===== src/rtl/fifo_pkg.sv =====
// Shared constants for the synch_fifo_flex family: read-mode encodings and default geometry.
package fifo_pkg;

  localparam int FIFO_WIDTH_DEF  = 32;
  localparam int FIFO_DEEPTH_DEF = 16;
  localparam int FIFO_PTR_DEF    = 4;

  // Values of the FWFT parameter
  localparam int MODE_REG  = 0;
  localparam int MODE_FWFT = 1;

  typedef enum logic {
    FWFT_OFF = 1'b0,
    FWFT_ON  = 1'b1
  } fwft_mode_e;

endpackage


===== src/rtl/synch_fifo_ram.sv =====
// Storage for synch_fifo_flex: one clocked write port and one asynchronous read port.
// Contents are never reset; the read port has zero latency and there is no backpressure.
module synch_fifo_ram #(
  parameter int WIDTH = 32,
  parameter int DEPTH = 16,
  parameter int PTR   = 4
) (
  input  logic             clk,
  input  logic             wr_en,
  input  logic [PTR-1:0]   wr_addr,
  input  logic [WIDTH-1:0] wr_data,
  input  logic [PTR-1:0]   rd_addr,
  output logic [WIDTH-1:0] rd_data
);

  logic [WIDTH-1:0] mem_q [DEPTH];

  always_ff @(posedge clk) begin
    if (wr_en) begin
      mem_q[wr_addr] <= wr_data;
    end
  end

  assign rd_data = mem_q[rd_addr];

endmodule


===== src/rtl/synch_fifo_flex.sv =====
// Single-clock FIFO with selectable registered-read (1-cycle) or first-word-fall-through output.
// Writes while full and reads while empty are dropped and latched as sticky overflow/underflow.
module synch_fifo_flex
  import fifo_pkg::*;
#(
  parameter int FIFO_WIDTH  = FIFO_WIDTH_DEF,
  parameter int FIFO_DEEPTH = FIFO_DEEPTH_DEF,
  parameter int FIFO_PTR    = FIFO_PTR_DEF,
  parameter int FWFT        = MODE_REG
) (
  input  logic                  fifo_clk,
  input  logic                  rst,
  input  logic                  fifo_wren,
  input  logic                  fifo_rden,
  input  logic [FIFO_WIDTH-1:0] fifo_wrdata,
  input  logic                  fifo_flush,
  input  logic                  fifo_err_clr,
  input  logic [FIFO_PTR:0]     fifo_af_thresh,
  input  logic [FIFO_PTR:0]     fifo_ae_thresh,
  output logic [FIFO_WIDTH-1:0] fifo_rddata,
  output logic                  fifo_full,
  output logic                  fifo_empty,
  output logic                  fifo_almost_full,
  output logic                  fifo_almost_empty,
  output logic [FIFO_PTR:0]     fifo_room_avail,
  output logic [FIFO_PTR:0]     fifo_data_avail,
  output logic                  fifo_overflow,
  output logic                  fifo_underflow
);

  localparam logic [FIFO_PTR:0] DEPTH_C = (FIFO_PTR+1)'(FIFO_DEEPTH);

  logic [FIFO_PTR-1:0]   wr_ptr_q, wr_ptr_d;
  logic [FIFO_PTR-1:0]   rd_ptr_q, rd_ptr_d;
  logic [FIFO_PTR:0]     count_q, count_d;
  logic                  ovf_q, ovf_d;
  logic                  udf_q, udf_d;
  logic                  wr_acc, rd_acc;
  logic [FIFO_WIDTH-1:0] ram_rd_data;

  assign wr_acc = fifo_wren && !fifo_full;
  assign rd_acc = fifo_rden && !fifo_empty;

  always_comb begin
    wr_ptr_d = wr_ptr_q;
    rd_ptr_d = rd_ptr_q;
    count_d  = count_q;
    // Flush empties the queue but leaves the sticky error state alone
    ovf_d    = (fifo_wren && fifo_full)  || (ovf_q && !fifo_err_clr);
    udf_d    = (fifo_rden && fifo_empty) || (udf_q && !fifo_err_clr);
    if (fifo_flush) begin
      wr_ptr_d = '0;
      rd_ptr_d = '0;
      count_d  = '0;
    end else begin
      if (wr_acc) wr_ptr_d = wr_ptr_q + FIFO_PTR'(1);
      if (rd_acc) rd_ptr_d = rd_ptr_q + FIFO_PTR'(1);
      count_d = count_q + (FIFO_PTR+1)'(wr_acc) - (FIFO_PTR+1)'(rd_acc);
    end
  end

  always_ff @(posedge fifo_clk or posedge rst) begin
    if (rst) begin
      wr_ptr_q <= '0;
      rd_ptr_q <= '0;
      count_q  <= '0;
      ovf_q    <= 1'b0;
      udf_q    <= 1'b0;
    end else begin
      wr_ptr_q <= wr_ptr_d;
      rd_ptr_q <= rd_ptr_d;
      count_q  <= count_d;
      ovf_q    <= ovf_d;
      udf_q    <= udf_d;
    end
  end

  synch_fifo_ram #(
    .WIDTH (FIFO_WIDTH),
    .DEPTH (FIFO_DEEPTH),
    .PTR   (FIFO_PTR)
  ) u_ram (
    .clk     (fifo_clk),
    .wr_en   (wr_acc && !fifo_flush),
    .wr_addr (wr_ptr_q),
    .wr_data (fifo_wrdata),
    .rd_addr (rd_ptr_q),
    .rd_data (ram_rd_data)
  );

  generate
    if (FWFT == MODE_FWFT) begin : g_fwft
      assign fifo_rddata = fifo_empty ? '0 : ram_rd_data;
    end else begin : g_reg
      logic [FIFO_WIDTH-1:0] rddata_q;
      always_ff @(posedge fifo_clk or posedge rst) begin
        if (rst) begin
          rddata_q <= '0;
        end else if (rd_acc && !fifo_flush) begin
          rddata_q <= ram_rd_data;
        end
      end
      assign fifo_rddata = rddata_q;
    end
  endgenerate

  assign fifo_full         = (count_q == DEPTH_C);
  assign fifo_empty        = (count_q == '0);
  assign fifo_data_avail   = count_q;
  assign fifo_room_avail   = DEPTH_C - count_q;
  assign fifo_almost_full  = (count_q >= fifo_af_thresh);
  assign fifo_almost_empty = (count_q <= fifo_ae_thresh);
  assign fifo_overflow     = ovf_q;
  assign fifo_underflow    = udf_q;

endmodule

===== config.mk =====
export PLATFORM = ihp-sg13g2
export DESIGN_NAME = synch_fifo_flex
export DESIGN_NICKNAME = d
export VERILOG_FILES = /design/src/rtl/fifo_pkg.sv /design/src/rtl/synch_fifo_ram.sv /design/src/rtl/synch_fifo_flex.sv
export SDC_FILE = /design/constraint.sdc
export NUM_CORES = 1
export LEC_CHECK = 0
export BUFFER_PORTS_ARGS = -buffer_cell sg13g2_buf_2
export CORE_ASPECT_RATIO = 1.1
export CORE_MARGIN = 25
export CORE_UTILIZATION = 66
export DETAILED_ROUTE_END_ITERATION = 10
export PLACE_DENSITY = 0.88
export SETUP_SLACK_MARGIN = 0.3
export SYNTH_ARGS = -nofsm -noshare
export SYNTH_HDL_FRONTEND = slang
export SYNTH_HIERARCHICAL = 1
export SYNTH_SLANG_ARGS = --single-unit

===== constraint.sdc =====
create_clock -name fifo_clk -period 3.8 [get_ports fifo_clk]
set_input_delay 0.57 -clock fifo_clk [delete_from_list [all_inputs] [get_ports fifo_clk]]
set_output_delay 0.57 -clock fifo_clk [all_outputs]
set_load 0.02 [all_outputs]

==> results of run 1 <==
-- placed cells by master, fill, tap and decap left out, drive strengths merged --
master / synthesis / final
dfrbpq: 559 / 559
mux2: 549 / 549
tiehi: 1 / 512
buf: 194 / 408
mux4: 128 / 128
a22oi: 71 / 71
nand2: 36 / 36
nor2: 28 / 28
inv: 15 / 16
o21ai: 10 / 10
nor3: 9 / 9
xnor2: 8 / 8
a21oi: 8 / 8
nand2b: 8 / 8
nand3b: 7 / 7
nand3: 6 / 6
nor2b: 6 / 6
or3: 3 / 3
a21o: 3 / 3
a221oi: 2 / 2
and2: 2 / 2
nor4: 2 / 2
or4: 1 / 1
and3: 1 / 1
xor2: 1 / 1
-- per-layer routing --
metal   track usage  share of wire  vias to the layer above
Metal4      0.00501          0.030                        2
Metal3        0.162           0.42                      296
Metal5            0        0.00031                        -
Metal1            -              -                     7606
Metal2        0.275           0.55                     7209
-- Yosys cell counts --
cell type / number
dfrbpq_1: 559
mux2_1: 518
mux4_1: 128
buf_1: 83
a22oi_1: 71
buf_8: 56
nand2_1: 35
mux2_2: 31
buf_16: 25
nor2_1: 18
buf_4: 16
inv_1: 15
buf_2: 14
nor2_2: 10
o21ai_1: 10
a21oi_1: 8
xnor2_1: 8
nand3b_1: 7
nand3_1: 6
nor2b_1: 6
nor3_2: 6
nand2b_1: 5
a21o_1: 3
nand2b_2: 3
nor3_1: 3
or3_1: 3
a221oi_1: 2
and2_1: 2
and3_1: 1
nand2_2: 1
nor4_1: 1
nor4_2: 1
or4_1: 1
tiehi: 1
xor2_1: 1
-- final cells by class --
class,instances,share of cell area
inverters,15,0.00148
clock buffers,97,0.0798
multi-input cells,889,0.310
clock inverters,1,0.0000988
tie cells,512,0.0674
flip-flops and latches,559,0.497
repair buffers,311,0.0446
-- critical path: cells and delay by family --
family	cells	cell delay, ns
compound gates	1	0.19
buf+inv	4	0.86
mux	1	0.23
simple gates	3	0.81
-- flip-flops by register name, indices dropped and copies added, names as in the netlist --
| signal | flops |
|---|---|
| fifo_data_avail | 5 |
| rd_ptr_q | 4 |
| u_ram/mem_q | 512 |
| fifo_underflow | 1 |
| fifo_rddata | 32 |
| wr_ptr_q | 4 |
| fifo_overflow | 1 |
-- power by group through the flow --
stage	Combinational (W)	Clock (W)	Sequential [W]
after floorplan	0.00178	0	0.00922
after global placement	0.00231	0	0.00919
after detailed placement	0.00236	0	0.00922
after CTS	0.00240	0.00550	0.00917
after global routing	0.00256	0.00571	0.00922
final	0.00240	0.00550	0.00917
-- worst paths after layout --
check / start / end / slack (ns) / cells past startpoint
max: fifo_wren / u_ram/mem_q[13][16] / 1.34 / 9
min: fifo_rddata[6] / fifo_rddata[6] / 0.31 / 1
max reg2reg: fifo_data_avail[3] / u_ram/mem_q[13][16] / 1.41 / 8
min reg2reg: fifo_rddata[6] / fifo_rddata[6] / 0.31 / 1
max in group asynchronous: rst / fifo_rddata[10] / 2.50 / 4
min in group asynchronous: rst / fifo_rddata[28] / 0.62 / 2
-- cell families (layout without fill, tap and decap cells) --
| kind of cell | count (synthesis) | count (layout) | share of synthesized area |
|---|---|---|---|
| AO/OA/AOI/OAI | 94 | 94 | 0.0209 |
| XOR/XNOR | 9 | 9 | 0.00272 |
| buffers and inverters | 209 | 424 | 0.0730 |
| flip-flops | 559 | 559 | 0.571 |
| multiplexers | 677 | 677 | 0.311 |
| other | 1 | 512 | 0.000151 |
| AND/OR/NAND/NOR | 109 | 109 | 0.0215 |
-- per-stage QoR --
step / std cells / cell area [sq um] / setup slack, ns
final: 2384 / 55100 / 1.34
after global routing: 2384 / 55100 / 1.25
after CTS: 2384 / 55100 / 1.44
after detailed placement: 2286 / 50700 / 1.11
after global placement: 2286 / 50700 / 1.19
after floorplan: 2169 / 51700 / 2.02
==> key figures, run 1 <==
Clock tree
  • Resized Gates After CTS: 0
  • CTS root buffer: buf_16
  • Reg clk slew, reported paths: around 0.02 ns
  • Htree depth: 4
  • Clock Latency Late Sink: around 0.32 ns
  • Post-CTS Setup Inserts: 0
  • CTS tree: built
  • Cts hold-fix bufs: 0
  • Clock sinks: 559
  • Num CTS Buffers: 87
  • Worst-case clock buffer depth: 3

Timing
  • Max Fclk: approximately 0.41 GHz
  • Minimum clock period: 2.46 ns
  • Max-fanout violation count: 1
  • Final Setup Violations: 0
  • Final worst path period share: 0.647
  • Worst hold slack: 0.314 ns
  • Tightest Pin Transition: slightly above 0.6 ns
  • Endpoints failing hold: 0
  • Unrepaired setup endpoints after global routing: no
  • Number of max-slew violations in the final report: 0
  • Clk_skew: about 0.0094 ns
  • Worst rel slew slack: 0.755
  • Setup TNS: 0 ns

Die
  • Die area: 102000 sq um
  • Ports: 96
  • Die width: 307 um
  • Std cell rows: 74
  • Die span in y: 333 um
  • Tap cell count: 0
  • Placeable Area: 71700 sq um
  • Starting Density: 0.669

Power
  • Reg power frac: 0.537
  • Cell internal pwr: 0.0139 W
  • Total power: about 0.017 W
  • Pleak: 1490 nW
  • Comb power frac: 0.141
  • Worst ir drop on vdd: 10500 uV
  • Psw: 0.00315 W
  • PD cells: approximately 310 nW/um^2
  • Switching share of power: 0.184
  • Clock power share: 0.322

Route
  • WL/cell: 35.6 um
  • DRT iter0 DRCs: just over 900
  • Total routed wirelength: between 80000 and 90000 um
  • Vias: roughly 15000
  • DR WL Metal3: between 30000 and 40000 um
  • Total iterations of the first detailed-routing run: 5
  • Antenna viol nets, final: 0
  • # DRC: 0
  • DR WL Metal4: between 2000 and 3000 um
  • Drt via density: roughly 6.3
  • Metal2 wire length: 46900 um

Outcome
  • Status: finished, violations left
  • Failing checks: max-fanout violations

Synthesis
  • Sequential cell area fraction in the yosys report: 0.571
  • Syn Std Cell Area: 48000 sq um
  • Yosys top cell by area: dfrbpq_1
  • #FFs+latches synth: 559
  • Post-synth cell types: 35
  • Area contributors post-synth: dfrbpq_1, mux2_1, mux4_1
  • Syn Inst Count: 1658
  • Synth Warn #: 4
  • Syn Area/Cell: 28.9 sq um
  • Post-synth top area share: 0.571

Global route
  • First-pass GRT wire length: approximately 130000 um
  • Vias in the first global route: between 15000 and 20000
  • Overflow after GRT: 0
  • Pin count of the biggest net entering global routing: 17
  • Antenna violations before repair: 0
  • GRT Overall Usage: 0.108

Final layout
  • Fillers: 2408
  • Post-layout util: 0.769
  • FF+latch area: 27400 sq um
  • Nets: 2423
  • Area Overhead vs Synth: 14.9%
  • Ant diodes: 0
  • Share of layout cells above drive strength 1: 0.106
  • Multi-input gate area: 17100 sq um

Setup path
  • CP required: 4.00 ns
  • CP most frequent cell: buf_1
  • Worst path max stage delay: 0.35 ns
  • Element type at the critical path start: input port
  • Critical path, cell by cell: buf_2 > inv_1 > a21oi_1 > nor2b_1 > nand3b_1 > nor2_2 > buf_1 > buf_1 > mux2_1
  • Slowest cell on the critical path: buf_1
  • Crit path kind: input port to flip-flop
  • CP arrival: 2.66 ns
  • Critical Path Fanout Max: 8
  • Critical Path Sink Type: flip-flop

Min path
  • Hold crit path type: flip-flop to flip-flop

Placement
  • Routability cong.: 0.480
  • Dpl hpwl: around 59000 um
  • Port bufs: 95

Job
  • MaxCap Viol Count: 0
No activity file was read; power rests on OpenSTA's default activity.
==> inputs of run 2 (changes only) <==
CORE_UTILIZATION = 55   (was 66)
PLACE_DENSITY = 0.78   (was 0.88)
clock period = 2 ns   (was 3.8 ns; I/O delays follow)
==> run 2 against run 1 <==
The run still ends with max-fanout violations unresolved. Clock skew fell by 0.0044 ns. Utilization decreased by 11 points. Via count decreased by 0.60%. Total power up 91%. Setup slack worse by 0.94 ns. Global-route usage is 1.6 points lower. Clock power increased by 89%. Worst hold slack got worse by 0.13 ns. Routed wire length about the same. Sequential power up 90%. Non-clock buffer count is 58 higher. Design area rose by 2.4%. Largest cell class unchanged.
==> key figures, run 2 (synthesis gave the netlist of run 1 again) <==
Outcome
  • Status: finished, violations left
  • Failing checks: max-fanout violations

Die
  • Die area: 119000 sq um (+17%)
  • Placeable Area: 86000 sq um (+20%)
  • Tap cell count: 0 (unchanged)
  • Std cell rows: 81 (+9.5%)
  • Ports: 96 (unchanged)
  • Die span in y: 360 um (+8.1%)
  • Starting Density: 0.558 (-0.111)
  • Die width: 332 um (+8.0%)

Clock tree
  • Worst-case clock buffer depth: 3 (unchanged)
  • Htree depth: 4 (unchanged)
  • CTS tree: built
  • Cts hold-fix bufs: 0 (unchanged)
  • Reg clk slew, reported paths: 0.02 ns (about the same)
  • Clock Latency Late Sink: 0.33 ns (about the same)
  • CTS root buffer: buf_16
  • Num CTS Buffers: 87 (unchanged)
  • Clock sinks: 559 (unchanged)

Timing
  • Clk_skew: 0.00496 ns (-0.00443 ns)
  • Minimum clock period: 1.60 ns
  • Final Setup Violations: 0 (unchanged)
  • Tightest Pin Transition: 0.383 ns (-0.230 ns)
  • Number of max-slew violations in the final report: 0 (unchanged)
  • Final worst path period share: 0.800
  • Unrepaired setup endpoints after global routing: no
  • Worst rel slew slack: 0.847 (+0.0918)
  • Worst hold slack: 0.184 ns (-0.130 ns)
  • Max Fclk: 0.625 GHz
  • Endpoints failing hold: 0 (unchanged)
  • Max-fanout violation count: 1 (unchanged)
  • Setup TNS: 0 ns (unchanged)

Route
  • Drt via density: 6.15 (-3.0%)
  • Total routed wirelength: 84800 um (about the same)
  • Top sig layer: Metal5
  • DR WL Metal4: 1600 um (-37%)
  • Metal2 wire length: 47200 um (+0.53%)
  • # DRC: 0 (unchanged)
  • WL/cell: 34.7 um (-2.4%)
  • Antenna viol nets, final: 0 (unchanged)
  • DRT iter0 DRCs: 654 (-30%)
  • DR WL Metal3: 36100 um (+2.0%)
  • Total iterations of the first detailed-routing run: 5 (unchanged)
  • Vias: 15000 (-0.60%)

Min path
  • Worst Hold Path EP: u_ram/mem_q[2][21]
  • Worst Hold Depth: 2 (+1)
  • Hold crit path type: input port to flip-flop
  • Hold Path Origin: fifo_wrdata[21]

Power
  • PD cells: 577 nW/um^2 (+86%)
  • Pleak: 2300 nW (+55%)
  • Worst ir drop on vdd: 6880 uV (-35%)

Final layout
  • Most common cell after layout, fill and taps aside: dfrbpq_1
  • Most frequent cells in the layout: dfrbpq_1, mux2_1, tiehi
  • Area Overhead vs Synth: 17.7%
  • Share of layout cells above drive strength 1: 0.155 (+0.0491)
  • Final non-filler cell total: 2442 (+2.4%)
  • Ant diodes: 0 (unchanged)
  • Nets: 2481 (+2.4%)
  • Max reg flops: 512 (unchanged)
  • Largest register by flop count: u_ram/mem_q

Placement
  • Routability cong.: 0.468 (-2.5%)
  • Dpl hpwl: 61800 um (+5.2%)
  • Placed Instances: 2333 (+2.1%)
  • Port bufs: 95 (unchanged)

Global route
  • Vias in the first global route: 16500 (+0.53%)
  • Pin count of the biggest net entering global routing: 17 (unchanged)
  • Antenna violations before repair: 0 (unchanged)
  • First-pass GRT wire length: 128000 um (-0.61%)
  • Overflow after GRT: 0 (unchanged)
  • GRT Overall Usage: 0.0920 (-0.0156)

Setup path
  • Worst path max stage delay: 0.23 ns (-0.12 ns)
  • Critical Path Fanout Max: 8 (unchanged)
  • Worst flop-to-flop path startpoint: fifo_data_avail[2]
  • Critical Path Sink Type: flip-flop
  • Crit path kind: flip-flop to flip-flop
  • Critical path, cell by cell: nor4_1 > a21oi_1 > nor2b_2 > nand3b_1 > buf_1 > nor3_2 > buf_8 > buf_2 > mux2_2
  • Worst r2r path cells: 9 (+1)
  • Element type at the critical path start: flip-flop
  • CP required: 2.20 ns (-1.80 ns)
  • Reg-to-Reg End: u_ram/mem_q[2][17]
  • CP arrival: 1.80 ns (-0.86 ns)
  • Slowest cell on the critical path: dfrbpq_2
  • Worst reg2reg setup slack: 0.40 ns (-1.01 ns)

Job
  • MaxCap Viol Count: 0 (unchanged)
run 2: cell count changes in the layout (fill, tap and decap cells not counted):
cell	change
nor2_1	-1
buf_8	+33
nor2_2	+1
buf_1	-62
nor2b_2	+2
nor2b_1	-2
buf_2	+52
dfrbpq_2	+3
buf_4	+35
dfrbpq_1	-3
run 2: per-layer routing:
layer,GRT usage,vias to the layer above
Metal5,0,-
Metal4,0.00233,2
Metal3,0.141,226
Metal2,0.235,7071
Metal1,-,7724
run 2: how the worst max path moves through the flow:
stage	from	to	slack [ns]	depth (start not counted)
finish	fifo_data_avail[2]	u_ram/mem_q[2][17]	0.40	9
global route	fifo_data_avail[2]	u_ram/mem_q[2][18]	0.28	9
CTS	fifo_data_avail[3]	u_ram/mem_q[0][20]	0.30	9
detailed placement	fifo_wren	u_ram/mem_q[11][5]	0.05	9
global placement	fifo_wren	u_ram/mem_q[11][12]	0.07	9
floorplan	fifo_data_avail[3]	u_ram/mem_q[2][10]	0.33	11
run 2: final cells by class:
cell class              count  area, sq um
tie cells                 512         3720
multi-input cells         889        17100
repair buffers            369         3770
clock buffers              97         4400
flip-flops and latches    559        27400
clock inverters             1         5.44
inverters                  15         81.6
fillers                  3618        29500
run 2: where the power goes:
group | internal (W) | switching (W)
sequential | 0.0169 | 0.000483
combinational | 0.00263 | 0.00210
clock | 0.00704 | 0.00341
total | 0.0266 | 0.00599
run 2: critical path: cells and delay by family (launching register included):
kind,cells,cell delay [ns]
simple gates,4,0.52
buf+inv,3,0.40
flops,1,0.23
mux,1,0.22
compound gates,1,0.11
run 2: repair_timing:
action,CTS,global route
pin swaps,4,4
endpoints found under the setup margin,430,383
resized for setup,10,21
setup buffers,8,3
run 2: through the flow:
stage | total power [W] | util | area [sq um] | setup slack [ns]
after floorplan | 0.0209 | - | 51700 | 0.334
after global placement | 0.0221 | 0.602 | 51800 | 0.0725
after detailed placement | 0.0222 | 0.602 | 51800 | 0.0539
after CTS | 0.0326 | 0.655 | 56300 | 0.303
after global routing | 0.0335 | 0.656 | 56400 | 0.278
final | 0.0326 | 0.656 | 56400 | 0.400
==> inputs of run 3 (changes only) <==
CORE_UTILIZATION = 61   (was 55)
PLACE_DENSITY = 0.82   (was 0.78)
clock period = 1.6 ns   (was 2 ns; I/O delays follow)
==> run 3 against run 2 <==
The flow still finishes with violations (max-fanout violations). Setup slack worse by 0.38 ns. Via count rose by 18%. Critical path depth rose by 2.
==> key figures, run 3 (synthesis gave the netlist of run 1 again) <==
Outcome
  • Status: finished, violations left
  • Failing checks: max-fanout violations

Power
  • Cell internal pwr: 0.0337 W (+27%)
  • Switching share of power: 0.200 (+0.0157)
  • Clock power share: 0.316 (-0.005)
  • Reg power frac: 0.518 (-0.016)
  • Pleak: 1700 nW (-26%)
  • Psw: 0.00842 W (+41%)
  • Worst ir drop on vdd: 8720 uV (+27%)
  • Comb power frac: 0.166 (+0.021)
  • Total power: 0.0422 W (+29%)
  • PD cells: 683 nW/um^2 (+18%)

Final layout
  • Final non-filler cell total: 2574 (+5.4%)
  • Ant diodes: 0 (unchanged)
  • Most frequent cells in the layout: dfrbpq_1, mux2_1, tiehi
  • Area Overhead vs Synth: 28.8%
  • Largest register by flop count: u_ram/mem_q
  • Most common cell after layout, fill and taps aside: dfrbpq_1
  • Nets: 2613 (+5.3%)
  • Post-Layout Inst Area: 61800 sq um (+9.4%)
  • Share of layout cells above drive strength 1: 0.204 (+0.0488)
  • Max reg flops: 512 (unchanged)

Die
  • Die width: 317 um (-4.3%)
  • Ports: 96 (unchanged)
  • Die span in y: 344 um (-4.3%)
  • Die area: 109000 sq um (-8.4%)
  • Std cell rows: 77 (-4.9%)
  • Starting Density: 0.617 (+0.0596)
  • Tap cell count: 0 (unchanged)
  • Placeable Area: 77700 sq um (-9.7%)

Clock tree
  • CTS root buffer: buf_16
  • Num CTS Buffers: 87 (unchanged)
  • Clock Latency Late Sink: 0.33 ns (about the same)
  • CTS tree: built
  • Htree depth: 4 (unchanged)
  • Clock sinks: 559 (unchanged)
  • Reg clk slew, reported paths: 0.03 ns (about the same)
  • Worst-case clock buffer depth: 3 (unchanged)

Setup path
  • Critical Path Sink Type: flip-flop
  • Critical path depth: 11 (+2)
  • Crit-path leading delay family: buffers and inverters
  • Buffers and inverters on the worst path: 5 (+2)
  • Setup crit end: u_ram/mem_q[10][9]
  • Worst reg2reg setup slack: 0.02 ns (-0.38 ns)
  • CP required: 1.80 ns (-0.40 ns)
  • Critical path, cell by cell: nor4_2 > a21oi_2 > nor2b_2 > nand3b_1 > buf_2 > buf_2 > nor2_2 > buf_2 > buf_8 > buf_16 > mux2_1
  • Reg-to-Reg End: u_ram/mem_q[10][9]
  • Worst setup path start: fifo_data_avail[2]
  • Crit path kind: flip-flop to flip-flop
  • CP most frequent cell: buf_2
  • Critical Path Fanout Max: 8 (unchanged)
  • Slowest cell on the critical path: dfrbpq_2
  • Element type at the critical path start: flip-flop
  • Worst r2r path cells: 11 (+2)
  • CP arrival: 1.78 ns (-0.02 ns)
  • Worst path max stage delay: 0.19 ns (-0.04 ns)
  • Worst flop-to-flop path startpoint: fifo_data_avail[2]

Global route
  • Global route hottest layer: Metal2
  • Antenna violations before repair: 1 (+1)
  • Metal4 Track Usage GR: 0.00355 (+0.00122)
  • Pin count of the biggest net entering global routing: 17 (unchanged)
  • First-pass GRT wire length: 146000 um (+15%)
  • GRT Overall Usage: 0.117 (+0.0245)
  • Vias in the first global route: 17600 (+6.5%)
  • Overflow after GRT: 0 (unchanged)
  • Global Route Metal3 Usage: 0.161 (+0.0196)
  • Metal2 Use GR: 0.320 (+0.0845)

Placement
  • Port bufs: 95 (unchanged)
  • Dpl hpwl: 62500 um (+1.1%)
  • Placed Instances: 2358 (+1.1%)
  • Pre-CTS setup slack: -0.0740 ns (-0.128 ns)
  • Placed inst area: 52500 sq um (+1.4%)
  • Routability cong.: 0.466 (-0.41%)

Route
  • WL/cell: 43.8 um (+26%)
  • DRT iter0 DRCs: 1577 (+140%)
  • Antenna viol nets, final: 0 (unchanged)
  • DR WL Metal4: 7610 um (+370%)
  • Metal2 wire length: 63200 um (+34%)
  • # DRC: 0 (unchanged)
  • DR WL Metal3: 41700 um (+16%)
  • Total routed wirelength: 113000 um (+33%)
  • Drt via density: 6.92 (+12%)
  • Vias: 17800 (+18%)
  • Total iterations of the first detailed-routing run: 5 (unchanged)

Timing
  • Final worst path period share: 0.987 (+0.187)
  • Unrepaired setup endpoints after global routing: yes
  • Minimum clock period: 1.58 ns (-0.0206 ns)
  • Max-fanout violation count: 1 (unchanged)
  • Worst rel slew slack: 0.856 (+0.00870)
  • Worst hold slack: 0.122 ns (-0.0617 ns)
  • Number of max-slew violations in the final report: 0 (unchanged)
  • Endpoints failing hold: 0 (unchanged)
  • Tightest Pin Transition: 0.361 ns (-0.0218 ns)
  • Final worst-path setup slack: 0.0205 ns (-0.379 ns)
  • Final Setup Violations: 0 (unchanged)
  • Max Fclk: 0.633 GHz (+1.3%)
  • Clk_skew: 0.0133 ns (+0.00833 ns)

Min path
  • Hold crit path type: input port to flip-flop

Job
  • MaxCap Viol Count: 0 (unchanged)
==> run 3: routing by layer <==
| metal | vias to the layer above | share of wire |
|---|---|---|
| Metal3 | 882 | 0.37 |
| Metal1 | 8017 | - |
| Metal2 | 8885 | 0.56 |
| Metal5 | - | 0.0011 |
| Metal4 | 17 | 0.068 |
==> run 3: power by group through the flow <==
stage          combinational, W  sequential [W]  clock, W
6_report                0.00700          0.0218    0.0133
5_1_grt                 0.00735          0.0219    0.0137
4_1_cts                 0.00642          0.0217    0.0131
3_5_place_dp            0.00596          0.0219         0
3_3_place_gp            0.00588          0.0218         0
2_1_floorplan           0.00429          0.0219         0
==> run 3: through the flow <==
stage	util	setup TNS, ns
global route	0.795	-0.972
CTS	0.776	0
floorplan	-	0
detailed placement	0.675	-3.52
finish	0.795	0
global placement	0.675	-0.920
==> run 3: worst reg2reg max path, stage by stage, from the launching register on <==
cell      delay [ns]
dfrbpq_2        0.19
nor4_2          0.06
a21oi_2         0.08
nor2b_2         0.18
nand3b_1        0.12
buf_2           0.12
buf_2           0.09
nor2_2          0.12
buf_2           0.14
buf_8           0.09
buf_16          0.08
mux2_1          0.19
==> run 3: area by class of cell <==
type	instances	area [sq um]
clock buffers	97	4400
inverters	15	83.5
clock inverters	1	5.44
fillers	2253	15900
flip-flops and latches	559	27400
repair buffers	501	9010
multi-input cells	889	17100
tie cells	512	3720
==> run 3: repair_timing <==
action / 4_1_cts / 5_1_grt
setup buffers: 80 / 38
hold endpoints to repair: 0 / 0
pin swaps: 21 / 19
hold buffers: 0 / 0
setup endpoints to repair: 551 / 552
resized for setup: 259 / 106
==> run 3: worst min path at each step <==
stage,start,endpoint,depth (start not counted)
2_1_floorplan,u_ram/mem_q[12][10],u_ram/mem_q[12][10],1
3_3_place_gp,fifo_rddata[5],fifo_rddata[5],1
3_5_place_dp,fifo_rddata[31],fifo_rddata[31],1
4_1_cts,fifo_wrdata[6],u_ram/mem_q[15][6],2
5_1_grt,fifo_wrdata[6],u_ram/mem_q[15][6],2
6_report,fifo_wrdata[6],u_ram/mem_q[15][6],2
